This run uses the IHP SG13G2 PDK with a modified .lib file. The gates' delay, capacitance and power values were changed, so the results differ from those of the original IHP SG13G2. The other PDK files (.lef, .gds, wire RC) are unchanged.

<file path="src/rtl/serial_bit_source_pkg.sv">
// Shared constants for the serial bit source and the zero-detector benches.
// State encoding, default word width and default idle level.
package serial_bit_source_pkg;

   typedef enum logic [1:0] {
      ST_IDLE   = 2'd0,
      ST_SHIFT  = 2'd1,
      ST_PARITY = 2'd2
   } state_t;

   localparam int unsigned SER_WIDTH_DEF  = 8;
   localparam logic        IDLE_LEVEL_DEF = 1'b1;

endpackage

</file>
<file path="src/rtl/serial_bit_counter.sv">
// Bit position counter for the serial source: clear, load, saturating
// increment, terminal-count flag at WIDTH-1.
module serial_bit_counter #(
   parameter int unsigned WIDTH = 8,
   parameter int unsigned CW    = $clog2(WIDTH + 1)
) (
   input  logic          clk_i,
   input  logic          rst_ni,
   input  logic          clr_i,
   input  logic          load_i,
   input  logic [CW-1:0] load_val_i,
   input  logic          en_i,
   output logic [CW-1:0] cnt_o,
   output logic          tc_o
);

   logic [CW-1:0] cnt_q;
   logic [CW-1:0] cnt_d;
   logic          tc;

   assign tc    = (cnt_q == CW'(WIDTH - 1));
   assign tc_o  = tc;
   assign cnt_o = cnt_q;

   always_comb begin
      cnt_d = cnt_q;
      if (clr_i) begin
         cnt_d = '0;
      end else if (load_i) begin
         cnt_d = load_val_i;
      end else if (en_i && !tc) begin
         cnt_d = cnt_q + CW'(1);
      end
   end

   always_ff @(posedge clk_i) begin
      if (!rst_ni) begin
         cnt_q <= '0;
      end else begin
         cnt_q <= cnt_d;
      end
   end

endmodule

</file>
<file path="src/rtl/serial_bit_source.sv">
// Parallel-to-serial source feeding the zero detectors' x stream.
// Optional even parity bit after each word: define SERIAL_PARITY_EN.
module serial_bit_source
   import serial_bit_source_pkg::*;
#(
   parameter int unsigned WIDTH      = SER_WIDTH_DEF,
   parameter bit          MSB_FIRST  = 1'b1,
   parameter logic        IDLE_LEVEL = IDLE_LEVEL_DEF
) (
   input  logic             clock,
   input  logic             reset,
   input  logic             load_valid,
   output logic             load_ready,
   input  logic [WIDTH-1:0] load_data,
   output logic             x,
   output logic             x_valid,
   output logic             busy,
   output logic             done
);

   localparam int unsigned CW = $clog2(WIDTH + 1);

   state_t           state_q, state_d;
   logic [WIDTH-1:0] sr_q, sr_d;
   logic             x_q, x_d;
   logic             xv_q, xv_d;
   logic             done_q, done_d;
   logic             accept;
   logic             ld_head;
   logic [WIDTH-1:0] ld_rest;
   logic             sr_head;
   logic [WIDTH-1:0] sr_rest;
   logic             cnt_clr;
   logic             cnt_en;
   logic [CW-1:0]    cnt;
   logic             cnt_tc;
`ifdef SERIAL_PARITY_EN
   logic             par_q, par_d;
`endif

   assign load_ready = (state_q == ST_IDLE);
   assign busy       = (state_q != ST_IDLE);
   assign accept     = load_valid & load_ready;
   assign x          = x_q;
   assign x_valid    = xv_q;
   assign done       = done_q;

   // Head is the bit put on x now; rest is what stays queued behind it.
   assign ld_head = MSB_FIRST ? load_data[WIDTH-1] : load_data[0];
   assign ld_rest = MSB_FIRST ? (load_data << 1) : (load_data >> 1);
   assign sr_head = MSB_FIRST ? sr_q[WIDTH-1] : sr_q[0];
   assign sr_rest = MSB_FIRST ? (sr_q << 1) : (sr_q >> 1);

   assign cnt_clr = (state_q == ST_IDLE) & ~accept;
   assign cnt_en  = (state_q == ST_SHIFT);

   serial_bit_counter #(
      .WIDTH (WIDTH),
      .CW    (CW)
   ) u_cnt (
      .clk_i      (clock),
      .rst_ni     (reset),
      .clr_i      (cnt_clr),
      .load_i     (accept),
      .load_val_i ('0),
      .en_i       (cnt_en),
      .cnt_o      (cnt),
      .tc_o       (cnt_tc)
   );

   always_comb begin
      state_d = state_q;
      sr_d    = sr_q;
      x_d     = x_q;
      xv_d    = xv_q;
      done_d  = 1'b0;
`ifdef SERIAL_PARITY_EN
      par_d   = par_q;
`endif
      unique case (state_q)
         ST_IDLE: begin
            x_d  = IDLE_LEVEL;
            xv_d = 1'b0;
            if (accept) begin
               state_d = ST_SHIFT;
               sr_d    = ld_rest;
               x_d     = ld_head;
               xv_d    = 1'b1;
`ifdef SERIAL_PARITY_EN
               par_d   = ^load_data;
`endif
            end
         end
         ST_SHIFT: begin
            if (cnt_tc) begin
`ifdef SERIAL_PARITY_EN
               state_d = ST_PARITY;
               x_d     = par_q;
               done_d  = 1'b1;
`else
               state_d = ST_IDLE;
               x_d     = IDLE_LEVEL;
               xv_d    = 1'b0;
`endif
            end else begin
               sr_d = sr_rest;
               x_d  = sr_head;
`ifndef SERIAL_PARITY_EN
               done_d = (cnt == CW'(WIDTH - 2));
`endif
            end
         end
`ifdef SERIAL_PARITY_EN
         ST_PARITY: begin
            state_d = ST_IDLE;
            x_d     = IDLE_LEVEL;
            xv_d    = 1'b0;
         end
`endif
         default: begin
            state_d = ST_IDLE;
            x_d     = IDLE_LEVEL;
            xv_d    = 1'b0;
         end
      endcase
   end

   always_ff @(posedge clock) begin
      if (!reset) begin
         state_q <= ST_IDLE;
         sr_q    <= '0;
         x_q     <= IDLE_LEVEL;
         xv_q    <= 1'b0;
         done_q  <= 1'b0;
`ifdef SERIAL_PARITY_EN
         par_q   <= 1'b0;
`endif
      end else begin
         state_q <= state_d;
         sr_q    <= sr_d;
         x_q     <= x_d;
         xv_q    <= xv_d;
         done_q  <= done_d;
`ifdef SERIAL_PARITY_EN
         par_q   <= par_d;
`endif
      end
   end

endmodule

</file>
<file path="config.mk">
export PLATFORM = ihp-sg13g2
export DESIGN_NAME = serial_bit_source
export DESIGN_NICKNAME = d
export VERILOG_FILES = /design/src/rtl/serial_bit_source_pkg.sv /design/src/rtl/serial_bit_counter.sv /design/src/rtl/serial_bit_source.sv
export SDC_FILE = /design/constraint.sdc
export NUM_CORES = 1
export LEC_CHECK = 0
export BUFFER_PORTS_ARGS = -buffer_cell sg13g2_buf_4
export CELL_PAD_IN_SITES_DETAIL_PLACEMENT = 1
export CELL_PAD_IN_SITES_GLOBAL_PLACEMENT = 1
export CORE_AREA = 22 22 85 88
export CTS_BUF_LIST = sg13g2_buf_4 sg13g2_buf_8
export CTS_CLUSTER_SIZE = 5
export DETAILED_ROUTE_END_ITERATION = 10
export DIE_AREA = 0 0 107 110
export LIB_FILES = /design/modified/sg13g2_stdcell_typ_1p20V_25C.lib
export PLACE_DENSITY_LB_ADDON = 0.1
export SYNTH_ARGS = -nofsm -noshare
export SYNTH_HDL_FRONTEND = slang
export SYNTH_SLANG_ARGS = --single-unit
</file>
<file path="constraint.sdc">
create_clock -name clock -period 1.25 [get_ports clock]
set_input_delay 0.125 -clock clock [delete_from_list [all_inputs] [get_ports clock]]
set_output_delay 0.125 -clock clock [all_outputs]
set_load 0.005 [all_outputs]
</file>
<file path="ihp-sg13g2_excerpts/config.mk">
# From ihp-sg13g2/config.mk (excerpt)
# The design's config.mk overrides what is set with ?=.
export DONT_USE_CELLS += \
sg13g2_lgcp_1 \
sg13g2_sighold \
sg13g2_slgcp_1 \
sg13g2_dfrbp_2
export CORE_MARGIN ?= 17.5
export PLACE_DENSITY ?= 0.65
export MIN_ROUTING_LAYER    ?= Metal2
export MAX_ROUTING_LAYER    ?= Metal5
</file>
<file path="ihp-sg13g2_excerpts/tech.lef">
# From ihp-sg13g2/lef/sg13g2_tech.lef (excerpt)
LAYER Metal1
  TYPE ROUTING ;
  DIRECTION HORIZONTAL ;
  PITCH 0.42 ;
  WIDTH 0.16 ;
END Metal1
LAYER Metal2
  TYPE ROUTING ;
  DIRECTION VERTICAL ;
  PITCH 0.48 ;
  WIDTH 0.20 ;
END Metal2
LAYER Metal3
  TYPE ROUTING ;
  DIRECTION HORIZONTAL ;
  PITCH 0.42 ;
  WIDTH 0.20 ;
END Metal3
LAYER Metal4
  TYPE ROUTING ;
  DIRECTION VERTICAL ;
  PITCH 0.48 ;
  WIDTH 0.20 ;
END Metal4
LAYER Metal5
  TYPE ROUTING ;
  DIRECTION HORIZONTAL ;
  PITCH 0.42 ;
  WIDTH 0.20 ;
END Metal5
# From ihp-sg13g2/lef/sg13g2_stdcell.lef (excerpt)
SITE CoreSite
  CLASS CORE ;
  SIZE 0.48 BY 3.78 ;
END CoreSite
</file>
<file path="ihp-sg13g2_excerpts/setRC.tcl">
# From ihp-sg13g2/setRC.tcl (excerpt)
# kohm/um and pF/um, for estimates until the routed wires are extracted.
set_layer_rc -layer Metal2 -resistance 2.53519E-03 -capacitance 1.69121E-04
set_layer_rc -layer Metal3 -resistance 1.54329E-03 -capacitance 1.82832E-04
set_layer_rc -layer Metal4 -resistance 6.31424E-04 -capacitance 1.66454E-04
set_layer_rc -layer Metal5 -resistance 6.84051E-04 -capacitance 8.57431E-05
set_wire_rc -signal -resistance 2.07259E-03 -capacitance 1.73072E-04
set_wire_rc -clock -resistance 2.48603E-03 -capacitance 1.44812E-04
</file>
<file path="ihp-sg13g2_excerpts/modified/cells.lib">
/* modified .lib: these are not the original PDK's values */
/* Excerpt of the modified library that the flow read. Cells: for some kinds of gate, the type with
   the most instances after synthesis of the first run. Some cells of the worst setup path after
   layout of the first run are included. Delay tables are given for some arcs of that path, cut to
   the rows and columns near its slews and loads. Further tables are examples, with their first few
   index points only. Other cells, attributes and tables are omitted. */
/* /design/modified/sg13g2_stdcell_typ_1p20V_25C.lib (modified) */
library (sg13g2_stdcell_typ_1p20V_25C) {
  delay_model : table_lookup;
  capacitive_load_unit (1,pf);
  leakage_power_unit : "1pW";
  time_unit : "1ns";
  voltage_unit : "1V";
  input_threshold_pct_fall : 50;
  input_threshold_pct_rise : 50;
  nom_voltage : 1.2;
  output_threshold_pct_fall : 50;
  output_threshold_pct_rise : 50;
  slew_lower_threshold_pct_fall : 20;
  slew_lower_threshold_pct_rise : 20;
  slew_upper_threshold_pct_fall : 80;
  slew_upper_threshold_pct_rise : 80;
  power_lut_template (POWER_7x7ds1) {
    variable_1 : input_transition_time;
    variable_2 : total_output_net_capacitance;
  }
  lu_table_template (TIMING_DELAY_7x7ds1) {
    variable_1 : input_net_transition;
    variable_2 : total_output_net_capacitance;
  }
  power_lut_template (passive_POWER_7x1ds1) {
    variable_1 : input_transition_time;
  }
  cell (sg13g2_a21oi_1) {
    area : 9.072;
    cell_leakage_power : 117.911;
    pin (Y) {
      direction : "output";
      function : "!((A1*A2)+B1)";
      timing () {
        related_pin : "A1";
        timing_sense : negative_unate;
        timing_type : combinational;
        cell_rise (TIMING_DELAY_7x7ds1) {
          index_1 ("0.0186, 0.0966, 0.174");
          index_2 ("0.001, 0.0234, 0.039");
          values ( \
            "0.0342444, 0.130453, 0.196177", \
            "0.0530329, 0.154148, 0.220182", \
            "0.0633177, 0.17407, 0.240944" \
          );
        }
      }
      internal_power () {
        related_pin : "B1";
        rise_power (POWER_7x7ds1) {
          index_1 ("0.0186, 0.0966, 0.174");
          index_2 ("0.001, 0.0234");
          values ( \
            "0.00185202, 0.00222153", \
            "0.00180293, 0.00201601", \
            "0.0019301, 0.00195279" \
          );
        }
      }
    }
    pin (A1) {
      direction : "input";
      capacitance : 0.00286322;
    }
    pin (A2) {
      direction : "input";
      capacitance : 0.00289702;
    }
    pin (B1) {
      direction : "input";
      capacitance : 0.00273438;
    }
  }
  cell (sg13g2_and2_1) {
    area : 9.072;
    cell_leakage_power : 89.4465;
    pin (X) {
      direction : "output";
      function : "(A*B)";
      timing () {
        related_pin : "A";
        timing_sense : positive_unate;
        timing_type : combinational;
        cell_rise (TIMING_DELAY_7x7ds1) {
          index_1 ("0.0186, 0.0966, 0.174");
          index_2 ("0.001, 0.0234");
          values ( \
            "0.0391155, 0.0796984", \
            "0.0581074, 0.0992645", \
            "0.0705705, 0.112215" \
          );
        }
      }
    }
    pin (A) {
      direction : "input";
      capacitance : 0.00259341;
    }
    pin (B) {
      direction : "input";
      capacitance : 0.00258684;
    }
  }
  cell (sg13g2_buf_1) {
    area : 7.2576;
    pin (X) {
      direction : "output";
      function : "A";
      timing () {
        related_pin : "A";
        timing_sense : positive_unate;
        timing_type : combinational;
        cell_rise (TIMING_DELAY_7x7ds1) {
          index_1 ("0.0966, 0.174");
          index_2 ("0.001, 0.0234, 0.039");
          values ( \
            "0.0912717, 0.164151, 0.212163", \
            "0.114167, 0.187857, 0.235777" \
          );
        }
      }
    }
    pin (A) {
      direction : "input";
      capacitance : 0.00224076;
    }
  }
  cell (sg13g2_buf_4) {
    area : 14.5152;
    cell_leakage_power : 266.51;
    pin (X) {
      direction : "output";
      function : "A";
      timing () {
        related_pin : "A";
        timing_sense : positive_unate;
        timing_type : combinational;
        cell_rise (TIMING_DELAY_7x7ds1) {
          index_1 ("0.0186, 0.0966, 0.174");
          index_2 ("0.001, 0.0936");
          values ( \
            "0.077949, 0.161119", \
            "0.123818, 0.208289", \
            "0.156276, 0.243467" \
          );
        }
      }
    }
    pin (A) {
      direction : "input";
      capacitance : 0.00366513;
    }
  }
  cell (sg13g2_dfrbpq_1) {
    area : 48.9888;
    cell_leakage_power : 336.941;
    pin (Q) {
      direction : "output";
      function : "IQ";
      timing () {
        related_pin : "CLK";
        timing_sense : non_unate;
        timing_type : rising_edge;
        cell_rise (TIMING_DELAY_7x7ds1) {
          index_1 ("0.0186, 0.0966, 0.174");
          index_2 ("0.0234, 0.039");
          values ( \
            "0.21934, 0.262223", \
            "0.257105, 0.300103", \
            "0.282398, 0.325384" \
          );
        }
      }
    }
    pin (CLK) {
      direction : "input";
      capacitance : 0.00213265;
      internal_power () {
        rise_power (passive_POWER_7x1ds1) {
          index_1 ("0.0186, 0.0966");
          values ( \
            "0.0082851, 0.00799537" \
          );
        }
      }
    }
    pin (D) {
      direction : "input";
      capacitance : 0.00109311;
    }
    pin (RESET_B) {
      direction : "input";
      capacitance : 0.00391673;
    }
    ff (IQ,IQN) {
      clear : "RESET_B'";
      clocked_on : "CLK";
      next_state : "D";
    }
  }
  cell (sg13g2_inv_1) {
    area : 5.4432;
    cell_leakage_power : 68.6735;
    pin (Y) {
      direction : "output";
      function : "!(A)";
      timing () {
        related_pin : "A";
        timing_sense : negative_unate;
        timing_type : combinational;
        cell_rise (TIMING_DELAY_7x7ds1) {
          index_1 ("0.0186, 0.0966, 0.174");
          index_2 ("0.001, 0.0234, 0.039");
          values ( \
            "0.0230325, 0.0950845, 0.143513", \
            "0.0446134, 0.142664, 0.193023", \
            "0.0553944, 0.180354, 0.236585" \
          );
        }
      }
    }
    pin (A) {
      direction : "input";
      capacitance : 0.00235131;
    }
  }
  cell (sg13g2_mux2_1) {
    area : 18.144;
    cell_leakage_power : 201.998;
    pin (X) {
      direction : "output";
      function : "(!S*A0)+(S*A1)";
      timing () {
        related_pin : "A0";
        timing_sense : positive_unate;
        timing_type : combinational;
        cell_rise (TIMING_DELAY_7x7ds1) {
          index_1 ("0.0186, 0.0966");
          index_2 ("0.001, 0.0234, 0.039");
          values ( \
            "0.0800954, 0.151691, 0.196694", \
            "0.1161, 0.188033, 0.233133" \
          );
        }
      }
    }
    pin (A0) {
      direction : "input";
      capacitance : 0.00239127;
    }
    pin (A1) {
      direction : "input";
      capacitance : 0.00248076;
    }
    pin (S) {
      direction : "input";
      capacitance : 0.00434327;
    }
  }
  cell (sg13g2_nand2b_1) {
    area : 9.072;
    cell_leakage_power : 129.904;
    pin (Y) {
      direction : "output";
      function : "!(!A_N*B)";
      timing () {
        related_pin : "A_N";
        timing_sense : positive_unate;
        timing_type : combinational;
        cell_rise (TIMING_DELAY_7x7ds1) {
          index_1 ("0.0186, 0.0966, 0.174");
          index_2 ("0.001, 0.0234");
          values ( \
            "0.0546944, 0.123441", \
            "0.0897132, 0.159059", \
            "0.111799, 0.181779" \
          );
        }
      }
    }
    pin (A_N) {
      direction : "input";
      capacitance : 0.00152468;
    }
    pin (B) {
      direction : "input";
      capacitance : 0.00205725;
    }
  }
  cell (sg13g2_nor3_1) {
    area : 9.072;
    cell_leakage_power : 100.789;
    pin (Y) {
      direction : "output";
      function : "!(A+B+C)";
      timing () {
        related_pin : "A";
        timing_sense : negative_unate;
        timing_type : combinational;
        cell_rise (TIMING_DELAY_7x7ds1) {
          index_1 ("0.0186, 0.0966, 0.174");
          index_2 ("0.001, 0.0234, 0.039");
          values ( \
            "0.0783019, 0.281114, 0.420385", \
            "0.104387, 0.309044, 0.448751", \
            "0.120228, 0.331177, 0.471102" \
          );
        }
      }
      internal_power () {
        related_pin : "C";
        rise_power (POWER_7x7ds1) {
          index_1 ("0.0186, 0.0966, 0.174");
          index_2 ("0.001, 0.0234");
          values ( \
            "0.00210317, 0.00233452", \
            "0.0020076, 0.00218263", \
            "0.00209098, 0.00214315" \
          );
        }
      }
    }
    pin (A) {
      direction : "input";
      capacitance : 0.00280021;
    }
    pin (B) {
      direction : "input";
      capacitance : 0.0028107;
    }
    pin (C) {
      direction : "input";
      capacitance : 0.00269585;
    }
  }
  cell (sg13g2_o21ai_1) {
    area : 9.072;
    cell_leakage_power : 97.5128;
    pin (Y) {
      direction : "output";
      function : "!((A1+A2)*B1)";
      timing () {
        related_pin : "A1";
        timing_sense : negative_unate;
        timing_type : combinational;
        cell_rise (TIMING_DELAY_7x7ds1) {
          index_1 ("0.0186, 0.0966, 0.174");
          index_2 ("0.001, 0.0234");
          values ( \
            "0.0481259, 0.161011", \
            "0.0686508, 0.184343", \
            "0.0819965, 0.204311" \
          );
        }
      }
    }
    pin (A1) {
      direction : "input";
      capacitance : 0.00249495;
    }
    pin (A2) {
      direction : "input";
      capacitance : 0.00247204;
    }
    pin (B1) {
      direction : "input";
      capacitance : 0.00237513;
    }
  }
  cell (sg13g2_tiehi) {
    area : 7.2576;
    cell_leakage_power : 74.9053;
    pin (L_HI) {
      direction : "output";
      function : "1";
    }
  }
}
</file>
Results with the modified .lib:
---- Word-level counts from Yosys, hierarchy flattened ----
Index checks and enable logic that the tools add are counted.
word-level totals
  logic and storage cells ................. 39
  input bits .............................. 11
  bits in registers ....................... 17
  output and inout port bits .............. 5
operators by class
  add/subtract/negate cells ............... 1
  bitwise operators ....................... 5
  equal/unequal tests ..................... 6
  multiplexer cells ....................... 12
  reduce and logical (&&, ||, !) cells .... 9
operators with widths
  kind                   number
  $mux W8                2
  $pmux W8 S2            1
  $eq A4 B3 Y1 const B   2
  $reduce_or A3 Y1       2
  $add A4 B1 Y4 const B  1
  $mux W1                4
  $mux W2                2
  $ne A2 B2 Y1 const B   2
  $pmux W1 S2            2
  $pmux W2 S2            1
  $reduce_bool A2 Y1     2
  $not A1 Y1             3
  $reduce_and A3 Y1      1
  $and A1 B1 Y1          2
  $eq A2 B1 Y1 const B   1
  $logic_not A2 Y1       1
  $ne A2 B1 Y1 const B   1
  $reduce_and A2 Y1      1
  $logic_and A1 B1 Y1    1
  $logic_not A1 Y1       1

---- Longest topological paths before layout ----
Gate-level depths: netlist of the first run.
  depth in word-level cells ............... 5
  depth in mapped cells ................... 4
  gate-level depth less buffers ........... 3

---- By module ----
From an unflattened synthesis of the first run, not the netlist that was laid out.
unflattened totals
  cells, all modules ...................... 90
  area total of the unflattened synthesis .. 1652.9 µm²
by module, submodules not included
  module              area each (µm²)  times used  cells an instance  sequential area each (µm²)
  serial_bit_source   1175.7           1           59                 538.9
  serial_bit_counter  477.2            1           31                 196.0

---- Worst setup path before layout of the first run ----
Ideal clock, no wire load.
  kind .................................... reg2reg
  start point ............................. register u_cnt.cnt_q[2], in the netlist u_cnt.cnt_o[2]
  end point ............................... register sr_q[1]
  setup time .............................. 0.117 ns
  required time ........................... 1.133 ns
  arrival ................................. 0.549 ns
  buffers on the path ..................... 1
  clock period less this slack ............ 0.666 ns
  slack ................................... 0.584 ns
  cell stages (with the launch flop) ...... 5
  cells stage by stage .................... dfrbpq_1 nor2b_2 buf_8 nand4_1 a21oi_1
on the way
  longest elaborated chain between the ends .. 3
RTL lines
  what                         RTL line                  RTL
  start, declared              serial_bit_counter.sv:17  logic [CW-1:0] cnt_q;
  start signal, assigned       serial_bit_counter.sv:40  cnt_q <= cnt_d;
  $eq A4 B3 Y1                 serial_bit_counter.sv:21  assign tc = (cnt_q == CW'(WIDTH - 1));
  $ne A2 B2 Y1 (no line)       --
  $reduce_and A3 Y1 (no line)  --
  end signal, assigned         serial_bit_source.sv:140  sr_q <= sr_d;
  end, declared                serial_bit_source.sv:24   logic [WIDTH-1:0] sr_q, sr_d;
Every way passes these cells.
A chain may end at the register's enable or synchronous reset.

---- Final worst setup path of the first run ----
  start point ............................. register state_q[0]
  end point ............................... output busy
on the way
  longest elaborated chain between the ends .. 1
RTL lines
  what                    RTL line                  RTL
  start, declared         serial_bit_source.sv:23   state_t state_q, state_d;
  start signal, assigned  serial_bit_source.sv:139  state_q <= state_d;
  $reduce_bool A2 Y1      serial_bit_source.sv:42   assign busy = (state_q != ST_IDLE);
  end, declared           serial_bit_source.sv:17   output logic busy,
Every way passes these cells.

---- Cells and area after synthesis of the first run, for the excerpt's cell types ----
cells by type
  library cell                  number  total area (µm²)
  dfrbpq_1                      15      734.8
  nor3_1                        14      127.0
  a21oi_1                       12      108.9
  o21ai_1                       10      90.7
  nand2b_1                      9       81.6
  mux2_1                        6       108.9
  buf_4                         3       43.5
  and2_1                        3       27.2
  inv_1                         2       10.9
  tiehi                         1       7.3
  types not in the excerpt (9)  16      176.0
  total                         91      1516.8

---- Slew, load and delay along the final worst setup path of the first run ----
With extracted wires. A load is pins plus wire; the timer also models wire resistance, so a delay can differ from the table's value at that load.
start of the path
  kind .................................... reg2out
  launch clock arrival .................... 0.2002 ns
arc by arc
  library cell  pins      edges         wire delay to the input (ns)  input slew (ns)  fanout  load capacitance (pF)  arc delay (ns)  arrival at the output (ns)
  dfrbpq_1      CLK to Q  rise to rise  0.0000                        0.0370           8       0.0332                 0.2548          0.4550
  buf_1         A to X    rise to rise  0.0001                        0.1383           8       0.0310                 0.2000          0.6550
  buf_1         A to X    rise to rise  0.0008                        0.1459           1       0.0044                 0.1171          0.7729
  buf_4         A to X    rise to rise  0.0000                        0.0357           1       0.0094                 0.0956          0.8685
at the end point
  arrival ................................. 0.8686 ns
  required time ........................... 1.1250 ns
  slack ................................... 0.2564 ns

Results with the modified .lib:
==> impl_metrics.env, run 1 <==
export IMPL_syn_avg_cell_area_um2=16.67
export IMPL_p_comb_share_pct=10.9
export IMPL_arrival_ns=0.87
export IMPL_drt_total_wl_um=2912
export IMPL_switchingPower_mw=0.1558
export IMPL_final_setup_tns_ns=0
export IMPL_grt_use_metal4_pct=0
export IMPL_drt_initial_drc_count=16
export IMPL_ctsResizeCount=0
export IMPL_final_cell_area_um2=1880
export IMPL_crit_path_start_kind="flop"
export IMPL_p_leak_nw=155.0
export IMPL_cts_tree="done"
export IMPL_r2r_end="sr_q[1]$_SDFFE_PN0P_"
export IMPL_synth_cells=91
export IMPL_critPathMaxStageDelay_ns=0.25
export IMPL_max_freq_mhz=1006
export IMPL_track_usage_pct=3.828
export IMPL_period_share_pct=79.49
export IMPL_io_pins=16
export IMPL_port_buffers=15
export IMPL_yosysWarnings=1
export IMPL_cts_max_path_buffers=2
export IMPL_worstHoldStart="reset"
export IMPL_antenna_found_initial=0
export IMPL_cp_common_cell="buf_1"
export IMPL_synthDistinctLibCells=19
export IMPL_routabilityCongestion=0.4896
export IMPL_diodes=0
export IMPL_power_frac_clock_pct=27.4
export IMPL_design_core_area_um2=4041
export IMPL_rsz0062_at_grt="false"
export IMPL_netSwitchingFraction_pct=18.44
export IMPL_ys_seq_area_share_pct=48.45
export IMPL_p_seq_share_pct=61.7
export IMPL_synthToLayoutAreaGrowth_pct=23.92
export IMPL_drv_fanout=0
export IMPL_synthesis_area_um2=1517
export IMPL_skew_ns=0.003451
export IMPL_layout_drive_gt1_share_pct=17.83
export IMPL_grt_overflow=0
export IMPL_dp_hpwl_um=2280
export IMPL_worstSetupEndpoint="busy"
export IMPL_htreeDepth=2
export IMPL_nWellTaps=0
export IMPL_drc=0
export IMPL_row_count=17
export IMPL_critPathKind="reg2out"
export IMPL_timing_critical_path_slowest_stage_cell="dfrbpq_1"
export IMPL_grt_pass1_wl_um=4687
export IMPL_max_slew_worst_pin_slew_ns=0.2462
export IMPL_ys_ff_latch=15
export IMPL_cts_made_buffers=5
export IMPL_die_x_um=107
export IMPL_clk_latency_ns=0.20
export IMPL_cts_setup_buffers=0
export IMPL_critPathMaxFanout=8
export IMPL_drv_slew=0
export IMPL_hold_path_class="in2reg"
export IMPL_grt_pass1_vias=789
export IMPL_die_y_um=110
export IMPL_critPathLaunch="state_q[0]$_SDFFE_PN0P_"
export IMPL_grt_busiest_layer="Metal2"
export IMPL_drv_cap=0
export IMPL_rr_startpoint="u_cnt.cnt_o[2]$_SDFFE_PP0P_"
export IMPL_via_per_inst=5.558
export IMPL_cts_sinks=15
export IMPL_vias=717
export IMPL_first_pass_iters=4
export IMPL_cts_root_buf="buf_4"
export IMPL_outcome="finished clean"
export IMPL_powerDensity_nw_per_um2=449.6
export IMPL_path_clk_slew_ns=0.04
export IMPL_setup_viol=0
export IMPL_die_area_um2=11770
export IMPL_ir_worst_vdd_v=0.003981
export IMPL_hold_viol=0
export IMPL_grt_max_degree=9
export IMPL_worstSetupEndpointType="output port"
export IMPL_finalCriticalPeriod_ns=0.9936
export IMPL_antenna_left=0
export IMPL_rrSetupSlack_ns=0.39
export IMPL_wl_per_cell_um=22.57
export IMPL_fin_nets=141
export IMPL_cp_required_ns=1.12
export IMPL_r2r_cells=4
export IMPL_postPlaceCellArea_um2=1802
export IMPL_globalRoutemetal3Util_pct=6.210
export IMPL_p_int_mw=0.6891
export IMPL_cts_hold_buffers=0
export IMPL_cp_cell_sequence="buf_1, buf_1, buf_4"
export IMPL_relSlewSlack_pct=90.18
export IMPL_grt_use_metal2_pct=9.436
export IMPL_initial_core_util_pct=37.54
-- cells by family (layout without fill, tap and decap cells) --
group / Yosys count / in the layout / share of synthesized area, %
buf+inv: 8 / 32 / 7.297
flops: 15 / 15 / 48.45
simple gates: 38 / 38 / 22.73
mux: 6 / 6 / 7.177
compound gates: 23 / 23 / 13.87
other cells: 1 / 15 / 0.4785
-- flip-flops by register name, indices dropped and copies added (netlist names) --
register / flops
x: 1
sr_q: 7
done: 1
u_cnt.cnt_o: 4
x_valid: 1
state_q: 1
-- stage by stage --
stage	setup slack [ns]	hold slack, ns	cells	total power, mW	utilization [%]
global placement	0.3785	0.2673	123	0.6174	44.59
detailed placement	0.3754	0.2737	123	0.6194	44.59
CTS	0.2388	0.08001	129	0.8550	46.52
finish	0.2564	0.08340	129	0.8451	46.52
floorplan	0.5842	0.1794	105	0.5777	-
global route	0.1759	0.07595	129	0.8925	46.52
-- metal layers --
| layer | wire length (µm) | vias up |
|---|---|---|
| Metal3 | 1279 | 4 |
| Metal1 | - | 392 |
| Metal5 | 0 | - |
| Metal4 | 32 | 0 |
| Metal2 | 1600 | 321 |
-- synth_stat cells --
master    count  share of area, %
nor2b_2       1              0.84
nand2_2       2               1.4
nand2_1       1              0.48
o21ai_1      10               6.0
a21oi_1      12               7.2
mux2_1        6               7.2
nand2b_1      9               5.4
buf_8         2               3.1
buf_2         1              0.60
inv_1         2              0.72
nand4_1       2               1.4
nor3_1       14               8.4
dfrbpq_1     15                48
nor2_1        5               2.4
nand3_1       1              0.60
and2_1        3               1.8
buf_4         3               2.9
a22oi_1       1              0.72
tiehi         1              0.48
-- cell type report --
cell class	count	area, µm²
multi-input cells	67	664.1
repair buffers	24	283.0
flip-flops and latches	15	734.8
inverters	2	10.89
clock buffers	5	72.58
fillers	300	2161
tie cells	15	108.9
clock inverters	1	5.443
-- worst min path at each step --
stage	to	depth (start not counted)
2_1_floorplan	x$_SDFF_PN1_	1
3_3_place_gp	u_cnt.cnt_o[3]$_SDFFE_PP0P_	1
3_5_place_dp	u_cnt.cnt_o[3]$_SDFFE_PP0P_	1
4_1_cts	u_cnt.cnt_o[3]$_SDFFE_PP0P_	3
5_1_grt	u_cnt.cnt_o[3]$_SDFFE_PP0P_	3
6_report	u_cnt.cnt_o[3]$_SDFFE_PP0P_	3
-- power by group through the flow --
stage,sequential (mW),combinational (mW),clock [mW]
detailed placement,0.527,0.0928,0
floorplan,0.521,0.0563,0
global route,0.524,0.106,0.263
finish,0.521,0.0922,0.232
global placement,0.526,0.0919,0
CTS,0.522,0.0937,0.240
-- layout by cell type, fill, tap and decap left out --
master     n
tiehi     15
a22oi_1    1
a21oi_1   12
nand3_1    1
and2_1     3
nand2b_1   9
nand4_1    2
inv_1      3
mux2_1     6
nor2b_2    1
nor3_1    14
o21ai_1   10
nand2_1    1
nor2_1     5
buf_4     20
dfrbpq_1  15
nand2_2    2
buf_1      9
-- worst max-delay path, delay by kind of cell, from the launching register on --
family                 cells  cell delay (ns)
DFF                        1             0.25
buffers and inverters      3             0.42
No activity file was read; power rests on OpenSTA's default activity.
==> inputs of run 2 (changes only) <==
clock period = 0.9 ns   (was 1.25 ns; I/O delays follow)
Results with the modified .lib:
==> run 2 against run 1 <==
  * Hold slack got worse by 0.020 ns
  * Sequential share of layout area decreased by 0.85 points
  * Flip-flop and latch count unchanged
  * Routed wire length increased by 0.62%
  * Critical path depth unchanged
  * Sequential power increased by 39%
  * Count of clock-buffer cells in the layout unchanged
  * Power increased by 39%
  * Core utilization increased by 1.0 points
  * First-iteration DRC count increased to 2.6 times the previous value
  * Highest routed layer unchanged
==> impl_metrics.env, run 2 (synthesis gave the netlist of run 1 again) <==
export IMPL_outcome="finished clean"
export IMPL_htreeDepth=2
export IMPL_r2r_end="sr_q[7]$_SDFFE_PN0P_"
export IMPL_drv_fanout=0
export IMPL_die_area_um2=11770
export IMPL_routabilityCongestion=0.4862
export IMPL_grt_pass1_wl_um=4644
export IMPL_port_buffers=15
export IMPL_track_usage_pct=3.675
export IMPL_mostFrequentLayoutCell="buf_4"
export IMPL_rsz0062_at_grt="true"
export IMPL_min_path_cells=3
export IMPL_drv_cap=0
export IMPL_vias=723
export IMPL_cts_root_buf="buf_4"
export IMPL_row_count=17
export IMPL_critPathLaunch="state_q[0]$_SDFFE_PN0P_"
export IMPL_clk_latency_ns=0.20
export IMPL_fin_ws_ns=0.05955
export IMPL_drt_total_wl_um=2930
export IMPL_diodes=0
export IMPL_hold_viol=0
export IMPL_initial_core_util_pct=37.54
export IMPL_via_per_inst=5.519
export IMPL_fin_nets=143
export IMPL_io_pins=16
export IMPL_critPathKind="reg2out"
export IMPL_grt_max_degree=9
export IMPL_period_share_pct=93.38
export IMPL_design_core_area_um2=4041
export IMPL_cp_cell_sequence="buf_8, buf_1, buf_4"
export IMPL_first_pass_iters=4
export IMPL_largest_reg_flops=7
export IMPL_max_freq_mhz=1190
export IMPL_drc=0
export IMPL_multi_input_area_um2=664.1
export IMPL_arrival_ns=0.75
export IMPL_final_cell_mix="21 x buf_4, 15 x dfrbpq_1, 15 x tiehi"
export IMPL_ir_worst_vdd_v=0.005837
export IMPL_grt_overflow=0
export IMPL_layout_drive_gt1_share_pct=20.61
export IMPL_drt_initial_drc_count=42
export IMPL_r2r_cells=4
export IMPL_dp_hpwl_um=2323
export IMPL_drv_slew=0
export IMPL_skew_ns=0.002121
export IMPL_finalCriticalPeriod_ns=0.8404
export IMPL_crit_path_start_kind="flop"
export IMPL_path_clk_slew_ns=0.04
export IMPL_hold_end="sr_q[2]$_SDFFE_PN0P_"
export IMPL_finalNonFillerCells=131
export IMPL_cts_max_path_buffers=2
export IMPL_post_place_ws_ns=0.08220
export IMPL_setup_viol=0
export IMPL_hold_path_class="in2reg"
export IMPL_relSlewSlack_pct=91.59
export IMPL_die_x_um=107
export IMPL_dpl_cell_count=124
export IMPL_cts_sinks=15
export IMPL_cts_tree="done"
export IMPL_die_y_um=110
export IMPL_nFillCells=290
export IMPL_nWellTaps=0
export IMPL_critPathMaxStageDelay_ns=0.23
export IMPL_worstHoldStart="reset"
export IMPL_antenna_found_initial=0
export IMPL_rrSetupSlack_ns=0.09
export IMPL_wl_per_cell_um=22.37
export IMPL_p_leak_nw=156.0
export IMPL_synthToLayoutAreaGrowth_pct=26.67
export IMPL_antenna_left=0
export IMPL_powerDensity_nw_per_um2=613.3
export IMPL_cts_made_buffers=5
export IMPL_max_slew_worst_pin_slew_ns=0.2108
export IMPL_holdWs_ns=0.06378
export IMPL_critPathMaxFanout=8
export IMPL_regArea_um2=734.8
export IMPL_worstSetupEndpointType="output port"
export IMPL_rr_startpoint="u_cnt.cnt_o[2]$_SDFFE_PP0P_"
export IMPL_top_register="sr_q"
export IMPL_grt_pass1_vias=784
export IMPL_timing_critical_path_slowest_stage_cell="dfrbpq_1"
export IMPL_cp_required_ns=0.81
[run 2: cell count changes in the layout (fill, tap and decap cells not counted)]
cell   change
buf_8      +1
buf_2      +2
buf_1      -2
buf_4      +1
[run 2: worst max path at each step]
stage                     cells after the start  slack [ns]                   end
after CTS                                     3        0.04                  busy
after detailed placement                      4        0.08  sr_q[2]$_SDFFE_PN0P_
after global placement                        4        0.11  sr_q[2]$_SDFFE_PN0P_
after global routing                          3     -0.0002                  busy
after floorplan                               4        0.23  sr_q[1]$_SDFFE_PN0P_
final                                         3        0.06                  busy
[run 2: routing by layer]
| layer | global-route usage, % | up-vias | part of all wire [%] | wire length [µm] |
|---|---|---|---|---|
| Metal5 | 0 | - | 0 | 0 |
| Metal4 | 0 | 0 | 0.34 | 10 |
| Metal3 | 6.146 | 2 | 45 | 1310 |
| Metal2 | 8.824 | 324 | 55 | 1609 |
| Metal1 | - | 397 | - | - |
[run 2: timing repair]
item / 4_1_cts / 5_1_grt
setup buffers: 0 / 1
hold buffers: 0 / 0
gates resized for setup: 1 / 4
setup endpoints to repair: 1 / 2
[run 2: power breakdown]
group	internal, mW	switching (mW)	total (mW)
Sequential	0.708	0.0142	0.722
Clock	0.181	0.138	0.319
Combinational	0.0737	0.0631	0.137
Total	0.963	0.215	1.18
[run 2: worst max-delay path: cells and delay by family (launching register included)]
kind / cells / cell delay (ns)
flops: 1 / 0.23
buf+inv: 3 / 0.32
[run 2: metrics by stage]
stage / util, % / setup TNS, ns / total power [mW] / instance area [µm²]
6_report: 47.55 / 0 / 1.178 / 1921
5_1_grt: 47.55 / -0.0002135 / 1.240 / 1921
4_1_cts: 46.83 / 0 / 1.180 / 1892
3_5_place_dp: 44.86 / 0 / 0.8606 / 1813
3_3_place_gp: 44.86 / 0 / 0.8561 / 1813
2_1_floorplan: - / 0 / 0.8024 / 1618
[run 2: area by class of cell]
type	count	area share, %
clock buffer	5	3.777
clock inverter	1	0.2833
inverter	2	0.5666
multi-input combinational	67	34.56
sequential	15	38.24
tie	15	5.666
timing repair buffer	26	16.90
==> inputs of run 3 (changes only) <==
CELL_PAD_IN_SITES_DETAIL_PLACEMENT = 0   (was 1)
MAX_ROUTING_LAYER = Metal4   (was default)
Results with the modified .lib:
==> run 3 against run 2 <==
  * Sequential share of layout area rose by 0.29 points
  * Clock skew barely moved
  * Fmax rose by 0.34%
  * Core utilization fell by 0.36 points
  * Non-clock buffer count fell by 1
  * Cell count fell by 0.76%
  * Via count fell by 4.0%
  * Clock power barely moved
  * Largest power group unchanged
  * Final area fell by 0.76%
  * Count of clock-buffer cells in the layout did not move
  * Sequential power barely moved
  * Die area did not move
==> impl_metrics.env, run 3 (synthesis gave the netlist of run 1 again) <==
export IMPL_clk_latency_ns=0.20
export IMPL_holdWs_ns=0.06164
export IMPL_p_seq_share_pct=61.4
export IMPL_drt_initial_drc_count=44
export IMPL_critPathMaxStageDelay_ns=0.23
export IMPL_cts_root_buf="buf_4"
export IMPL_final_setup_tns_ns=0
export IMPL_via_per_inst=5.338
export IMPL_path_clk_slew_ns=0.04
export IMPL_design_core_area_um2=4041
export IMPL_drv_cap=0
export IMPL_power_frac_clock_pct=27.1
export IMPL_layout_drive_gt1_share_pct=20.00
export IMPL_io_pins=16
export IMPL_final_cell_mix="20 x buf_4, 15 x dfrbpq_1, 15 x tiehi"
export IMPL_drv_fanout=0
export IMPL_worstSetupEndpointType="output port"
export IMPL_relSlewSlack_pct=91.42
export IMPL_cp_cell_sequence="buf_8, buf_1, buf_4"
export IMPL_hold_viol=0
export IMPL_htreeDepth=2
export IMPL_row_count=17
export IMPL_port_buffers=15
export IMPL_powerDensity_nw_per_um2=616.4
export IMPL_dpl_cell_count=124
export IMPL_period_share_pct=93.07
export IMPL_timing_critical_path_slowest_stage_cell="dfrbpq_1"
export IMPL_nWellTaps=0
export IMPL_die_area_um2=11770
export IMPL_mostFrequentLayoutCell="buf_4"
export IMPL_top_register="sr_q"
export IMPL_max_slew_worst_pin_slew_ns=0.2152
export IMPL_cp_required_ns=0.81
export IMPL_p_int_mw=0.9622
export IMPL_p_leak_nw=170.0
export IMPL_largest_reg_flops=7
export IMPL_routabilityCongestion=0.5983
export IMPL_netSwitchingFraction_pct=18.13
export IMPL_cts_setup_buffers=0
export IMPL_diodes=0
export IMPL_hold_path_class="in2reg"
export IMPL_crit_path_start_kind="flop"
export IMPL_drv_slew=0
export IMPL_die_y_um=110
export IMPL_critPathMaxFanout=8
export IMPL_finalNonFillerCells=130
export IMPL_grt_max_degree=9
export IMPL_finalCriticalPeriod_ns=0.8376
export IMPL_outcome="finished clean"
export IMPL_nFillCells=255
export IMPL_post_place_ws_ns=0.09570
export IMPL_dp_hpwl_um=2144
export IMPL_antenna_left=0
export IMPL_setup_viol=0
export IMPL_drt_total_wl_um=2697
export IMPL_fin_nets=142
export IMPL_grt_pass1_wl_um=4392
export IMPL_arrival_ns=0.75
export IMPL_skew_ns=0.002602
export IMPL_cts_sinks=15
export IMPL_max_freq_mhz=1194
export IMPL_wl_per_cell_um=20.75
export IMPL_antenna_found_initial=0
export IMPL_grt_overflow=0
export IMPL_switchingPower_mw=0.2131
export IMPL_drc=0
export IMPL_track_usage_pct=4.853
export IMPL_cts_made_buffers=5
export IMPL_synthToLayoutAreaGrowth_pct=25.72
export IMPL_fin_ws_ns=0.06237
export IMPL_die_x_um=107
export IMPL_critPathKind="reg2out"
export IMPL_vias=694
export IMPL_p_comb_share_pct=11.4
export IMPL_first_pass_iters=4
export IMPL_initial_core_util_pct=37.54
export IMPL_cts_tree="done"
export IMPL_rsz0062_at_grt="false"
export IMPL_cts_max_path_buffers=2
export IMPL_ir_worst_vdd_v=0.003587
export IMPL_grt_pass1_vias=775
## run 3: repair_timing
| action | in CTS | in global routing |
|---|---|---|
| hold buffers | 0 | 0 |
| gates resized for setup | 1 | 2 |
| setup endpoints to repair | 1 | 1 |
## run 3: routing by layer
layer / vias to the layer above / part of all wire [%] / GRT usage, % / wire length, µm
Metal1: 392 / - / - / -
Metal2: 299 / 53 / 8.088 / 1439
Metal4: 0 / 0.33 / 0 / 9
Metal3: 3 / 46 / 6.115 / 1248
Metal5: - / 0 / - / 0
## run 3: cell type report
type / count / area [µm²] / share of cell area (%)
tie cells: 15 / 108.9 / 5.709
flip-flops and latches: 15 / 734.8 / 38.53
clock inverters: 1 / 5.443 / 0.2854
clock buffers: 5 / 72.58 / 3.806
inverters: 2 / 10.89 / 0.5709
repair buffers: 25 / 310.3 / 16.27
multi-input cells: 67 / 664.1 / 34.82
## run 3: critical path, delay by kind of cell, from the launching register on
family	cells	cell delay, ns
buf+inv	3	0.32
flops	1	0.23
## run 3: stage by stage
step                utilization [%]  power (mW)  instance area (µm²)
global route                  47.19       1.236                 1907
CTS                           46.83       1.178                 1892
global placement              44.86      0.8561                 1813
finish                        47.19       1.175                 1907
floorplan                         -      0.8024                 1618
detailed placement            44.86      0.8580                 1813
## run 3: worst paths after layout
path / slack, ns / start / depth (start not counted) / to
setup / recovery: 0.06 / state_q[0]$_SDFFE_PN0P_ / 3 / busy
hold / removal: 0.06 / reset / 3 / sr_q[2]$_SDFFE_PN0P_
setup reg to reg: 0.09 / state_q[0]$_SDFFE_PN0P_ / 4 / sr_q[4]$_SDFFE_PN0P_
hold reg to reg: 0.28 / u_cnt.cnt_o[2]$_SDFFE_PP0P_ / 1 / u_cnt.cnt_o[3]$_SDFFE_PP0P_
## run 3: power by group through the flow
stage / clock, mW / sequential (mW) / combinational, mW
final: 0.319 / 0.722 / 0.134
after global routing: 0.360 / 0.725 / 0.151
after CTS: 0.325 / 0.722 / 0.131
after detailed placement: 0 / 0.728 / 0.130
after global placement: 0 / 0.727 / 0.129
after floorplan: 0 / 0.724 / 0.0782
